File: config.mk
export PLATFORM = asap7
export DESIGN_NAME = fifo_write_arbiter
export DESIGN_NICKNAME = d
export VERILOG_FILES = /design/src/rtl/fifo_write_arbiter.sv
export SDC_FILE = /design/constraint.sdc
export NUM_CORES = 1
export LEC_CHECK = 0
export BUFFER_PORTS_ARGS = -buffer_cell BUFx2_ASAP7_75t_R
export CAP_MARGIN = 20
export CELL_PAD_IN_SITES_DETAIL_PLACEMENT = 0
export CELL_PAD_IN_SITES_GLOBAL_PLACEMENT = 1
export CORE_ASPECT_RATIO = 1.2
export CORE_MARGIN = 1
export CORE_UTILIZATION = 25
export CORNER = BC
export CTS_BUF_LIST = BUFx8_ASAP7_75t_R
export CTS_CLUSTER_DIAMETER = 5
export DETAILED_ROUTE_END_ITERATION = 16
export MAX_ROUTING_LAYER = M5
export PLACE_DENSITY_LB_ADDON = 0.1
export SKIP_CTS_REPAIR_TIMING = 1
export SLEW_MARGIN = 20
export SYNTH_ARGS = -nofsm -noshare
export SYNTH_HDL_FRONTEND = slang
export SYNTH_SLANG_ARGS = --single-unit
File: constraint.sdc
# times in ps, capacitances in fF
create_clock -name clk -period 370 [get_ports clk]
set_input_delay 37 -clock clk [delete_from_list [all_inputs] [get_ports clk]]
set_output_delay 37 -clock clk [all_outputs]
set_load 0.5 [all_outputs]
File: src/rtl/fifo_write_arbiter.sv
// Frame-atomic round-robin arbiter sharing one message FIFO write port among NUM_REQ controllers.
// Optional idle-owner watchdog enabled by defining ARB_TIMEOUT_EN.
module fifo_write_arbiter #(
    parameter int NUM_REQ     = 4,
    parameter int DATA_W      = 8,
    parameter int TIMEOUT_CYC = 64
) (
    input  logic                        clk,
    input  logic                        rst,
    input  logic [NUM_REQ-1:0]          req_i,
    input  logic [NUM_REQ-1:0]          wr_i,
    input  logic [NUM_REQ*DATA_W-1:0]   data_i,
    input  logic [NUM_REQ-1:0]          last_i,
    input  logic                        full_i,
    output logic [NUM_REQ-1:0]          grant_o,
    output logic [NUM_REQ-1:0]          ready_o,
    output logic                        fifo_wr_o,
    output logic [DATA_W-1:0]           fifo_data_o,
    output logic                        timeout_o
);

    localparam int PTR_W = $clog2(NUM_REQ);
    localparam logic [15:0] TIMEOUT_LIM = 16'(TIMEOUT_CYC);

    typedef enum logic {
        ST_IDLE,
        ST_GRANT
    } state_t;

    state_t               state_reg, state_next;
    logic [NUM_REQ-1:0]   grant_reg, grant_next;
    logic [PTR_W-1:0]     ptr_reg, ptr_next;
    logic                 timeout_pulse;

    logic [PTR_W-1:0]     owner_idx;
    logic [PTR_W-1:0]     owner_ptr_next;
    logic [PTR_W-1:0]     hi_idx, lo_idx, sel_idx;
    logic                 found_hi, found_lo;
    logic                 accepted;
    logic [DATA_W-1:0]    lane_masked [NUM_REQ];
    logic [DATA_W-1:0]    fifo_data_comb;

`ifdef ARB_TIMEOUT_EN
    logic [15:0]          wdog_reg, wdog_next;
`else
    logic                 unused_timeout_lim;
    assign unused_timeout_lim = ^TIMEOUT_LIM;
`endif

    // Round-robin pick: lowest set request at or above the pointer, else wrap to the lowest below it.
    always_comb begin
        found_hi = 1'b0;
        found_lo = 1'b0;
        hi_idx   = '0;
        lo_idx   = '0;
        for (int i = 0; i < NUM_REQ; i++) begin
            if (req_i[i]) begin
                if (i >= int'(ptr_reg)) begin
                    if (!found_hi) begin
                        found_hi = 1'b1;
                        hi_idx   = PTR_W'(i);
                    end
                end else if (!found_lo) begin
                    found_lo = 1'b1;
                    lo_idx   = PTR_W'(i);
                end
            end
        end
        sel_idx = found_hi ? hi_idx : lo_idx;
    end

    always_comb begin
        owner_idx = '0;
        for (int i = 0; i < NUM_REQ; i++) begin
            if (grant_reg[i]) begin
                owner_idx = PTR_W'(i);
            end
        end
    end

    assign owner_ptr_next = (owner_idx == PTR_W'(NUM_REQ - 1)) ? '0 : owner_idx + PTR_W'(1);
    assign accepted       = (state_reg == ST_GRANT) & wr_i[owner_idx] & ~full_i;

    always_comb begin
        state_next    = state_reg;
        grant_next    = grant_reg;
        ptr_next      = ptr_reg;
        timeout_pulse = 1'b0;
`ifdef ARB_TIMEOUT_EN
        wdog_next     = wdog_reg;
`endif
        case (state_reg)
            ST_IDLE: begin
                if (|req_i) begin
                    grant_next = {{(NUM_REQ-1){1'b0}}, 1'b1} << sel_idx;
                    state_next = ST_GRANT;
`ifdef ARB_TIMEOUT_EN
                    wdog_next  = '0;
`endif
                end
            end
            ST_GRANT: begin
                if (accepted) begin
`ifdef ARB_TIMEOUT_EN
                    wdog_next = '0;
`endif
                    if (last_i[owner_idx]) begin
                        grant_next = '0;
                        ptr_next   = owner_ptr_next;
                        state_next = ST_IDLE;
                    end
                end
`ifdef ARB_TIMEOUT_EN
                // Full cycles freeze the count; the owner is only blamed for idle cycles it could have used.
                else if (wdog_reg >= TIMEOUT_LIM) begin
                    timeout_pulse = 1'b1;
                    grant_next    = '0;
                    ptr_next      = owner_ptr_next;
                    state_next    = ST_IDLE;
                end else if (!full_i) begin
                    wdog_next = wdog_reg + 16'd1;
                end
`endif
            end
            default: begin
                state_next = ST_IDLE;
                grant_next = '0;
            end
        endcase
    end

    always_ff @(posedge clk) begin
        if (rst) begin
            state_reg <= ST_IDLE;
            grant_reg <= '0;
            ptr_reg   <= '0;
`ifdef ARB_TIMEOUT_EN
            wdog_reg  <= '0;
`endif
        end else begin
            state_reg <= state_next;
            grant_reg <= grant_next;
            ptr_reg   <= ptr_next;
`ifdef ARB_TIMEOUT_EN
            wdog_reg  <= wdog_next;
`endif
        end
    end

    genvar gi;
    generate
        for (gi = 0; gi < NUM_REQ; gi++) begin : g_lane
            assign lane_masked[gi] = grant_reg[gi] ? data_i[gi*DATA_W +: DATA_W] : '0;
        end
    endgenerate

    always_comb begin
        fifo_data_comb = '0;
        for (int i = 0; i < NUM_REQ; i++) begin
            fifo_data_comb = fifo_data_comb | lane_masked[i];
        end
    end

    assign grant_o     = grant_reg;
    assign ready_o     = grant_reg & {NUM_REQ{~full_i}};
    assign fifo_wr_o   = (|(wr_i & grant_reg)) & ~full_i;
    assign fifo_data_o = fifo_data_comb;
`ifdef ARB_TIMEOUT_EN
    assign timeout_o   = timeout_pulse;
`else
    assign timeout_o   = 1'b0;
`endif

endmodule

# After elaboration in Yosys (flattened, before gate mapping)
# Cells that the tools add are included.
# W data, S select, Z words.
[totals]
word_cells = 73
romBits = 0
n_memories = 0
out_inout_bits = 18
register_bits = 7
ram_bits = 0
latchBits = 0
[classes]
n_eq_ne = 4
n_div = 0
mux = 46
bitwise_logic = 10
addsub = 1
reduce_logical = 4
n_shift = 1
n_mul = 0
n_lt_le_gt_ge = 4
[ops]
columns = ["cell", "n"]
rows = [
  ["$mux W8", 4],
  ["$mux W2", 12],
  ["$or A8 B8 Y8", 3],
  ["$mux W1", 23],
  ["$mux W4", 3],
  ["$and A4 B4 Y4", 2],
  ["$pmux W4 S2", 1],
  ["$reduce_or A4 Y1", 2],
  ["$reduce_and A3 Y1", 2],
  ["$bmux W1 S2", 2],
  ["$ge A1 B2 Y1 const A", 2],
  ["$ne A2 B1 Y1 const B", 2],
  ["$shl A1 B2 Y4 const A", 1],
  ["$and A1 B1 Y1", 3],
  ["$lt A2 B3 Y1 const B", 1],
  ["$add A2 B1 Y2 const B", 1],
  ["$eq A2 B2 Y1 const B", 1],
  ["$ge A2 B2 Y1 const A", 1],
  ["$ne A2 B2 Y1 const B", 1],
  ["$not A1 Y1", 2],
  ["$pmux W1 S2", 1],
]

# Depth between registers and ports, before layout
# Gate-level depths: netlist (run 1).
[logic_depth]
depth_word = 15
mapped_depth = 6
ltp_nobuf = 5

# Least setup slack after synthesis (run 1)
# Ideal clock, no wire load.
[synth_timing]
path_kind = "flip-flop to output port"
startpoint = "register grant_reg[3] (netlist: grant_o[3])"
endpoint = "output fifo_data_o[5]"
path_buffers = 1
t_required_ps = 333.0
stages_incl_launch_ff = 5
arrival_time_ps = 123.8
path_slack_ps = 209.2
path_cell_list = "DFFHQNx1 > INVx2 > BUFx4 > AO22x1 > AO221x1"
[synth_between]
elab_chain_len = 2
[synth_rtl]
columns = ["element", "line", "rtl"]
rows = [
  ["from (decl)", "31", "logic [NUM_REQ-1:0] grant_reg, grant_next;"],
  ["from (signal assigned)", "142", "grant_reg <= grant_next;"],
  ["$mux W8", "153", "assign lane_masked[gi] = grant_reg[gi] ? data_i[gi*DATA_W +: DATA_W] : '0;"],
  ["$or A8 B8 Y8", "160", "fifo_data_comb = fifo_data_comb | lane_masked[i];"],
  ["to (decl)", "18", "output logic [DATA_W-1:0] fifo_data_o,"],
]
# Every way passes these cells.

# Worst setup path after layout (run 1)
[layout_timing]
startpoint = "register grant_reg[1] (netlist: grant_o[1])"
endpoint = "output fifo_data_o[7]"
[layout_between]
elab_chain_len = 4
[layout_rtl]
columns = ["element", "line"]
rows = [
  ["$mux W8", "153"],
  ["$or A8 B8 Y8 (3 in series)", "160"],
]
# Every way passes these cells.

==> flow_metrics.tcl, run 1 <==
set metrics [dict create \
    status "finished, final reports clean" \
    globalplace.congestion 0.555 \
    grt_overflow 0 \
    p_sw_w 0.0000319 \
    final_min_period_ps 215 \
    synthesis.nets 136 \
    clkTransAtPathRegs_ps 7 \
    netlist_area_sq_um 10.4 \
    cap_viol_max_count 0 \
    number_of_cts_inserted_buffers 3 \
    synth_simple_gate_area_share_pct 24.1 \
    m3_wirelength_um 142 \
    groute.usage.overall_pct 6.97 \
    final_cell_mix "BUFx2, AO221x1, INVx1, AO22x1" \
    grt_setup_unrepaired "no" \
    clkPwrFrac_pct 38.8 \
    critical-path-max-stage-delay_ps 52 \
    yosys.area_share.xor_xnor_pct 0 \
    hold_violations 0 \
    power.sequential.fraction_pct 27.4 \
    final_nets 198 \
    timing.critical_path.fanout_max 11 \
    hpwl_um 275 \
    min_delay_path_depth 3 \
    post_detailed_routing_wire_length_um 322 \
    layout_worst_path_cycle_share_pct 58.1 \
    floorplan.die.width_um 7.89 \
    route.vias.total 1145 \
    cts_tree "done" \
    ff2ff_path_depth 5 \
    power.share.switching_pct 25.3 \
    initial_core_util_pct 26.4 \
    criticalPathCategory "flip-flop to output port" \
    crit_chain "INVx1, AO22x1, AO221x1, BUFx2" \
    avgViaCountPerCell 5.73 \
    layout.cells.most_common "BUFx2" \
    dieArea_sq_um 71.5 \
    insertedDiodeCount 0 \
    layout-area-overhead-vs-synth_pct 57.3 \
    crit_path_start_kind "flip-flop" \
    post_route_core_utilization_pct 41.6 \
    power.share.combinational_pct 33.8 \
    max_clock_freq_mhz 4650 \
    final_max_slew_viol_count 0 \
    cellLeakagePower_nw 9.28 \
    drt_pre_antenna_iters 2 \
    cts.path.max_buffers 2 \
    setup_viol 0 \
    cts_root_cell "BUFx8" \
    detailedRoute.firstIterationViolations 30 \
    yosys.cell_types.count 23 \
    route.m4.wl_um 44 \
    num_io_pins 65 \
    dieHeight_um 9.07 \
    worstSetupPathDepth 4 \
    totalNegativeSetupSlack_ps 0 \
    vdd_drop_max_mv 2.44 \
    drt_antenna_net_count 0 \
    end_kind "output port" \
    fp-row-count 25 \
    ys_seq_area_share_pct 19.6 \
    cp.buffers_inverters 2 \
    synthesized_area_fraction_occupied_by_ao_oa_aoi_and_oai_cells_pct 45.2 \
    htreeDepth 1 \
    clock_sink_count 7 \
    post_synth_fa_ha_maj_area_fraction_pct 0 \
    crit_family "flip-flops" \
    via_count_of_the_first_global_routing_pass 1103 \
    route.layer.m2.wl_um 105 \
    core_area_sq_um 39.4 \
    timing.hold.worst.class "input pin to flip-flop" \
    grt_max_degree 14 \
    worst_pin_slew_ps 56.4 \
    route.detailed.wl_per_inst_um 1.61 \
    syn_inst 89 \
    synth-warning-count 1 \
    power_density_nw_per_um2 7710 \
    crit_arrival_ps 178 \
    largest_register_ffs 4 \
    finClkSkew_ps 0.530 \
    slew_headroom_pct 82.4 \
    grt_pass1_wl_um 487 \
    critical_path.slowest_cell "DFFHQNx1" \
    synth_comb_area_leader "compound AO/OA/AOI/OAI gates" \
    worst_skew_pair.late_latency_ps 31 \
    syn_area_per_cell_sq_um 0.117 \
    required_ps 333 \
    drc 0 \
    synth.ff_latch_count 7 \
    p_int_w 0.0000943 \
    numPortBuffers 63 \
    post_route_cells_drive_above_1_share_pct 54.0 \
]
## path summary, 6_finish.rpt
check                                from                       to  slack (ps)
hold reg to reg   grant_o[0]$_SDFFE_PP0P_  grant_o[0]$_SDFFE_PP0P_          54
setup reg to reg  grant_o[3]$_SDFFE_PP0P_  grant_o[2]$_SDFFE_PP0P_         190
setup / recovery  grant_o[1]$_SDFFE_PP0P_           fifo_data_o[7]         155
hold / removal                        rst  grant_o[1]$_SDFFE_PP0P_          27
## tightest hold or removal path, delay by kind of cell
| kind | cells | cell delay (ps) |
|---|---|---|
| buffers and inverters | 1 | 13 |
| AO/OA/AOI/OAI | 1 | 5 |
| AND/OR/NAND/NOR | 1 | 13 |
## cells in the mapped netlist
master / n / area share [%]
OR5x1: 2 / 2.2
OR4x1: 1 / 0.98
BUFx4f: 1 / 1.1
NAND2x1: 7 / 5.9
OAI21x1: 2 / 2.2
AO221x1: 11 / 15
AO21x1: 4 / 3.4
BUFx6f: 2 / 2.8
BUFx2: 2 / 1.4
BUFx4: 1 / 0.98
AOI21x1: 3 / 3.4
NAND3x1: 1 / 1.5
DFFHQNx1: 7 / 20
AO22x1: 10 / 13
TIELOx1: 1 / 0.42
OR2x2: 5 / 4.2
AND2x2: 1 / 0.84
AND3x1: 5 / 4.2
NOR2x1: 5 / 4.2
OA21x2: 5 / 4.9
OA211x2: 3 / 3.4
INVx1: 9 / 3.8
INVx2: 1 / 0.56
## power by group through the flow
stage          Clock [W]  Combinational (W)  Sequential [W]
3_3_place_gp           0          0.0000429       0.0000352
4_1_cts        0.0000494          0.0000431       0.0000346
6_report       0.0000490          0.0000427       0.0000346
2_1_floorplan          0          0.0000247       0.0000348
5_1_grt        0.0000504          0.0000448       0.0000348
3_5_place_dp           0          0.0000430       0.0000352
## metal layers
layer,up-vias,part of all wire (%),GRT usage [%]
M3,81,44,10.5
M6,0,0,-
M7,-,0,-
M4,41,14,2.16
M5,0,9.3,3.09
M1,457,-,-
M2,566,33,10.4
## final cells by class
type | instances | area, sq um
flip-flops and latches | 7 | 2.04
fillers | 220 | 23.0
repair buffers | 63 | 4.59
multi-input cells | 65 | 7.22
clock buffers | 3 | 0.525
tie cells | 1 | 0.0437
inverters | 10 | 0.452
clock inverters | 1 | 0.0437
well taps | 50 | 1.46
## metrics by stage
step                       power, W  area, sq um  instances  setup WS [ps]  hold slack [ps]
final                      0.000126         16.4        200            155             26.9
after global routing       0.000130         16.4        200            148             28.3
after CTS                  0.000127         16.4        200            154             27.0
after detailed placement  0.0000782         15.8        196            186             53.8
after global placement    0.0000781         15.8        196            186             53.4
after floorplan           0.0000595         10.4         89            209             42.7
## logic make-up after synthesis
family,count (synthesis)
other,1
buffers and inverters,16
DFF,7
AOI/OAI and AO/OA,38
and+or+nand+nor,27
No activity file was read; power rests on OpenSTA's default activity.
==> run 2, diff against run 1 <==
==> constraint.sdc (replaced) <==
# times in ps, capacitances in fF
create_clock -name clk -period 208 [get_ports clk]
set_input_delay 20.8 -clock clk [delete_from_list [all_inputs] [get_ports clk]]
set_output_delay 20.8 -clock clk [all_outputs]
set_load 0.5 [all_outputs]
==> flow_metrics.tcl, run 2 (synthesis results as in run 1) <==
set metrics [dict create \
    clkTransAtPathRegs_ps 7 \
    largest_register_ffs 4 \
    drc 0 \
    numPortBuffers 63 \
    grt_max_degree 14 \
    crit_chain "INVx1, AO22x1, AO221x1, BUFx2" \
    via_count_of_the_first_global_routing_pass 1088 \
    cellLeakagePower_nw 9.38 \
    dieArea_sq_um 71.5 \
    globalplace.congestion 0.558 \
    end_kind "output port" \
    hpwl_um 273 \
    final_cell_mix "BUFx2, AO221x1, INVx1, AO22x1" \
    slew_headroom_pct 82.0 \
    reg2reg_to "grant_o[3]$_SDFFE_PP0P_" \
    route.vias.total 1127 \
    final_min_period_ps 199 \
    power_density_nw_per_um2 13700 \
    worst_skew_pair.late_latency_ps 31 \
    final_nets 199 \
    grt_pass1_wl_um 486 \
    vdd_drop_max_mv 4.69 \
    critical-path-max-stage-delay_ps 51 \
    cts_root_cell "BUFx8" \
    max_clock_freq_mhz 5020 \
    timing.hold.worst.class "input pin to flip-flop" \
    hp-start "rst" \
    post_route_cells_drive_above_1_share_pct 54.3 \
    worst_slack_ps 8.72 \
    grt_setup_unrepaired "no" \
    cts_tree "done" \
    clock_sink_count 7 \
    status "finished, final reports clean" \
    totalNegativeSetupSlack_ps 0 \
    cts.path.max_buffers 2 \
    avgViaCountPerCell 5.61 \
    finClkSkew_ps 0.601 \
    htreeDepth 1 \
    crit_path_start_kind "flip-flop" \
    layout.cells.most_common "BUFx2" \
    critical_path.slowest_cell "DFFHQNx1" \
    worst_pin_slew_ps 57.7 \
    final_max_slew_viol_count 0 \
    criticalPathCategory "flip-flop to output port" \
    detailedRoute.firstIterationViolations 20 \
    crit_family "flip-flops" \
    power.sequential.fraction_pct 27.3 \
    critical_path.startpoint "grant_o[1]$_SDFFE_PP0P_" \
    initial_core_util_pct 26.4 \
    power.share.switching_pct 25.4 \
    insertedDiodeCount 0 \
    required_ps 187 \
    post_detailed_routing_wire_length_um 328 \
    worstSetupPathDepth 4 \
    worst_r2r_startpoint "grant_o[3]$_SDFFE_PP0P_" \
    hold_violations 0 \
    core_area_sq_um 39.4 \
    timing.critical_path.fanout_max 11 \
    design_power_total_w 0.000225 \
    fp-row-count 25 \
    clkPwrFrac_pct 38.9 \
    grt_overflow 0 \
    power.share.combinational_pct 33.8 \
    num_io_pins 65 \
    cp.buffers_inverters 2 \
    setup_viol 0 \
    crit_arrival_ps 178 \
    drt_pre_antenna_iters 2 \
    critical_path.endpoint "fifo_data_o[4]" \
    placed_area_sq_um 15.9 \
    ff2ff_path_depth 5 \
    floorplan.die.width_um 7.89 \
    regToRegSetupSlack_ps 45 \
    route.detailed.wl_per_inst_um 1.63 \
    groute.usage.overall_pct 7.22 \
    cap_viol_max_count 0 \
    place_ws_ps 40.7 \
    p_sw_w 0.0000573 \
    layout_worst_path_cycle_share_pct 95.8 \
    finish.instance_area_sq_um 16.5 \
    drt_antenna_net_count 0 \
    layout-area-overhead-vs-synth_pct 58.1 \
    number_of_cts_inserted_buffers 3 \
    p_int_w 0.000168 \
    dieHeight_um 9.07 \
]
[run 2: power by group through the flow]
stage	logic (W)	registers, W	clock network, W
2_1_floorplan	0.0000439	0.0000619	0
3_3_place_gp	0.0000767	0.0000625	0
3_5_place_dp	0.0000768	0.0000626	0
4_1_cts	0.0000770	0.0000615	0.0000882
5_1_grt	0.0000802	0.0000619	0.0000898
6_report	0.0000762	0.0000615	0.0000875
[run 2: final cells by class]
class / count / area (sq um)
Clock buffer: 3 / 0.525
Clock inverter: 1 / 0.0437
Fill cell: 245 / 22.9
Inverter: 10 / 0.452
Multi-Input combinational cell: 65 / 7.22
Sequential cell: 7 / 2.04
Tap cell: 50 / 1.46
Tie cell: 1 / 0.0437
Timing Repair Buffer: 64 / 4.68
[run 2: per-stage QoR]
stage,std cells,hold slack [ps],util [%]
2_1_floorplan,89,26.5,-
3_3_place_gp,197,44.6,40.4
3_5_place_dp,197,43.4,40.4
4_1_cts,201,10.3,41.8
5_1_grt,201,12.1,41.8
6_report,201,10.3,41.8
[run 2: worst min-delay path by stage]
stage	depth (start not counted)	end
2_1_floorplan	2	grant_o[1]$_SDFFE_PP0P_
3_3_place_gp	3	grant_o[1]$_SDFFE_PP0P_
3_5_place_dp	3	grant_o[1]$_SDFFE_PP0P_
4_1_cts	3	grant_o[1]$_SDFFE_PP0P_
5_1_grt	3	grant_o[1]$_SDFFE_PP0P_
6_report	3	grant_o[1]$_SDFFE_PP0P_
[run 2: worst reg2reg max path: stages (launching register included)]
cell and delay [ps]:
DFFHQNx1 53, INVx2 11, NAND3x1 10, AO221x1 40
AND3x1 24, OA21x2 15
[run 2: layer usage]
layer  global-route usage (%)  wire, um  vias up
M7                          -         0        -
M6                          -         0        0
M5                       4.57        42        0
M4                       2.10        43       43
M3                       10.3       133       78
M2                       10.5       109      547
M1                          -         -      459
==> run 3, diff against run 2 <==
--- a/config.mk
+++ b/config.mk
@@ -16,7 +16,6 @@
 export CTS_BUF_LIST = BUFx8_ASAP7_75t_R
 export CTS_CLUSTER_DIAMETER = 5
 export DETAILED_ROUTE_END_ITERATION = 16
-export MAX_ROUTING_LAYER = M5
 export PLACE_DENSITY_LB_ADDON = 0.1
 export SKIP_CTS_REPAIR_TIMING = 1
 export SLEW_MARGIN = 20
==> flow_metrics.tcl, run 3 (synthesis results as in run 1) <==
set metrics [dict create \
    hold_path_end "grant_o[1]$_SDFFE_PP0P_" \
    cts_root_cell "BUFx8" \
    insertedDiodeCount 0 \
    worst_skew_pair.late_latency_ps 31 \
    final_cell_mix "BUFx2, AO221x1, INVx1, AO22x1" \
    crit_path_start_kind "flip-flop" \
    cap_viol_max_count 0 \
    cp.buffers_inverters 2 \
    power_density_nw_per_um2 13700 \
    max_clock_freq_mhz 5070 \
    criticalPathCategory "flip-flop to output port" \
    final_nets 199 \
    status "finished, final reports clean" \
    grt_pass1_wl_um 493 \
    route.vias.total 1126 \
    avgViaCountPerCell 5.60 \
    min_delay_path_depth 3 \
    numPortBuffers 63 \
    initial_core_util_pct 26.4 \
    regToRegSetupSlack_ps 44 \
    setup_viol 0 \
    hpwl_um 276 \
    cts.path.max_buffers 2 \
    ff2ff_path_depth 5 \
    layout-area-overhead-vs-synth_pct 58.1 \
    crit_family "flip-flops" \
    hp-start "rst" \
    totalNegativeSetupSlack_ps 0 \
    reg2reg_to "grant_o[2]$_SDFFE_PP0P_" \
    groute.usage.overall_pct 5.46 \
    drt_antenna_net_count 0 \
    placed_area_sq_um 15.9 \
    dieArea_sq_um 71.5 \
    largest_register_ffs 4 \
    htreeDepth 1 \
    finClkSkew_ps 0.573 \
    detailedRoute.firstIterationViolations 18 \
    core_area_sq_um 39.4 \
    clock_sink_count 7 \
    grt_max_degree 14 \
    layout.cells.most_common "BUFx2" \
    final_min_period_ps 197 \
    required_ps 187 \
    hold-worst-slack_ps 10.7 \
    layout_worst_path_cycle_share_pct 94.8 \
    drc 0 \
    floorplan.die.width_um 7.89 \
    crit_arrival_ps 176 \
    crit_chain "INVx1, AO22x1, AO221x1, BUFx2" \
    vdd_drop_max_mv 4.98 \
    num_io_pins 65 \
    post_route_cells_drive_above_1_share_pct 54.3 \
    cts_tree "done" \
    cellLeakagePower_nw 9.38 \
    timing.critical_path.fanout_max 11 \
    dieHeight_um 9.07 \
    timing.hold.worst.class "input pin to flip-flop" \
    globalplace.congestion 0.500 \
    slew_headroom_pct 81.0 \
    design_power_total_w 0.000225 \
    post_detailed_routing_wire_length_um 330 \
    critical-path-max-stage-delay_ps 51 \
    fp-row-count 25 \
    hold_violations 0 \
    number_of_cts_inserted_buffers 3 \
    clkTransAtPathRegs_ps 7 \
    drt_pre_antenna_iters 4 \
    grt_setup_unrepaired "no" \
    finish.instance_area_sq_um 16.5 \
    via_count_of_the_first_global_routing_pass 1085 \
    final_max_slew_viol_count 0 \
    end_kind "output port" \
    critical_path.slowest_cell "DFFHQNx1" \
    grt_overflow 0 \
    worst_r2r_startpoint "grant_o[3]$_SDFFE_PP0P_" \
    route.detailed.wl_per_inst_um 1.64 \
    worst_pin_slew_ps 60.7 \
]
==> run 3: worst max-delay path by stage <==
stage / start / end / slack, ps / depth (start not counted)
2_1_floorplan: grant_o[3]$_SDFFE_PP0P_ / grant_o[2]$_SDFFE_PP0P_ / 52 / 6
3_3_place_gp: grant_o[3]$_SDFFE_PP0P_ / grant_o[3]$_SDFFE_PP0P_ / 41 / 5
3_5_place_dp: grant_o[3]$_SDFFE_PP0P_ / grant_o[3]$_SDFFE_PP0P_ / 40 / 5
4_1_cts: grant_o[1]$_SDFFE_PP0P_ / fifo_data_o[4] / 8 / 4
5_1_grt: grant_o[1]$_SDFFE_PP0P_ / fifo_data_o[3] / 3 / 4
6_report: grant_o[1]$_SDFFE_PP0P_ / fifo_data_o[0] / 11 / 4
==> run 3: metal layers <==
layer	routed length [um]	global-route usage [%]	up-vias
M1	-	-	459
M2	109	10.2	547
M3	139	10.6	85
M4	43	2.34	35
M5	37	3.65	0
M6	0	0	0
M7	0	0	-
==> run 3: final cells by class <==
type | count | area, sq um
clock buffers | 3 | 0.525
fillers | 225 | 22.9
flip-flops and latches | 7 | 2.04
clock inverters | 1 | 0.0437
well taps | 50 | 1.46
multi-input cells | 65 | 7.22
tie cells | 1 | 0.0437
inverters | 10 | 0.452
repair buffers | 64 | 4.68
==> run 3: power breakdown <==
group	switching, W	internal (W)
clock network	0.0000211	0.0000660
registers	0.00000512	0.0000564
logic	0.0000305	0.0000456
==> run 3: through the flow <==
stage | worst slack (ps) | utilization [%] | instances
after global placement | 41.4 | 40.4 | 197
final | 10.9 | 41.8 | 201
after global routing | 2.97 | 41.8 | 201
after floorplan | 52.0 | - | 89
after detailed placement | 39.7 | 40.4 | 197
after CTS | 8.33 | 41.8 | 201
==> run 3: worst reg2reg max path, stage by stage (launching register included) <==
cell and delay [ps]:
DFFHQNx1 54, INVx2 12, NAND3x1 10, AO221x1 40, AND3x1 24, OA21x2 15
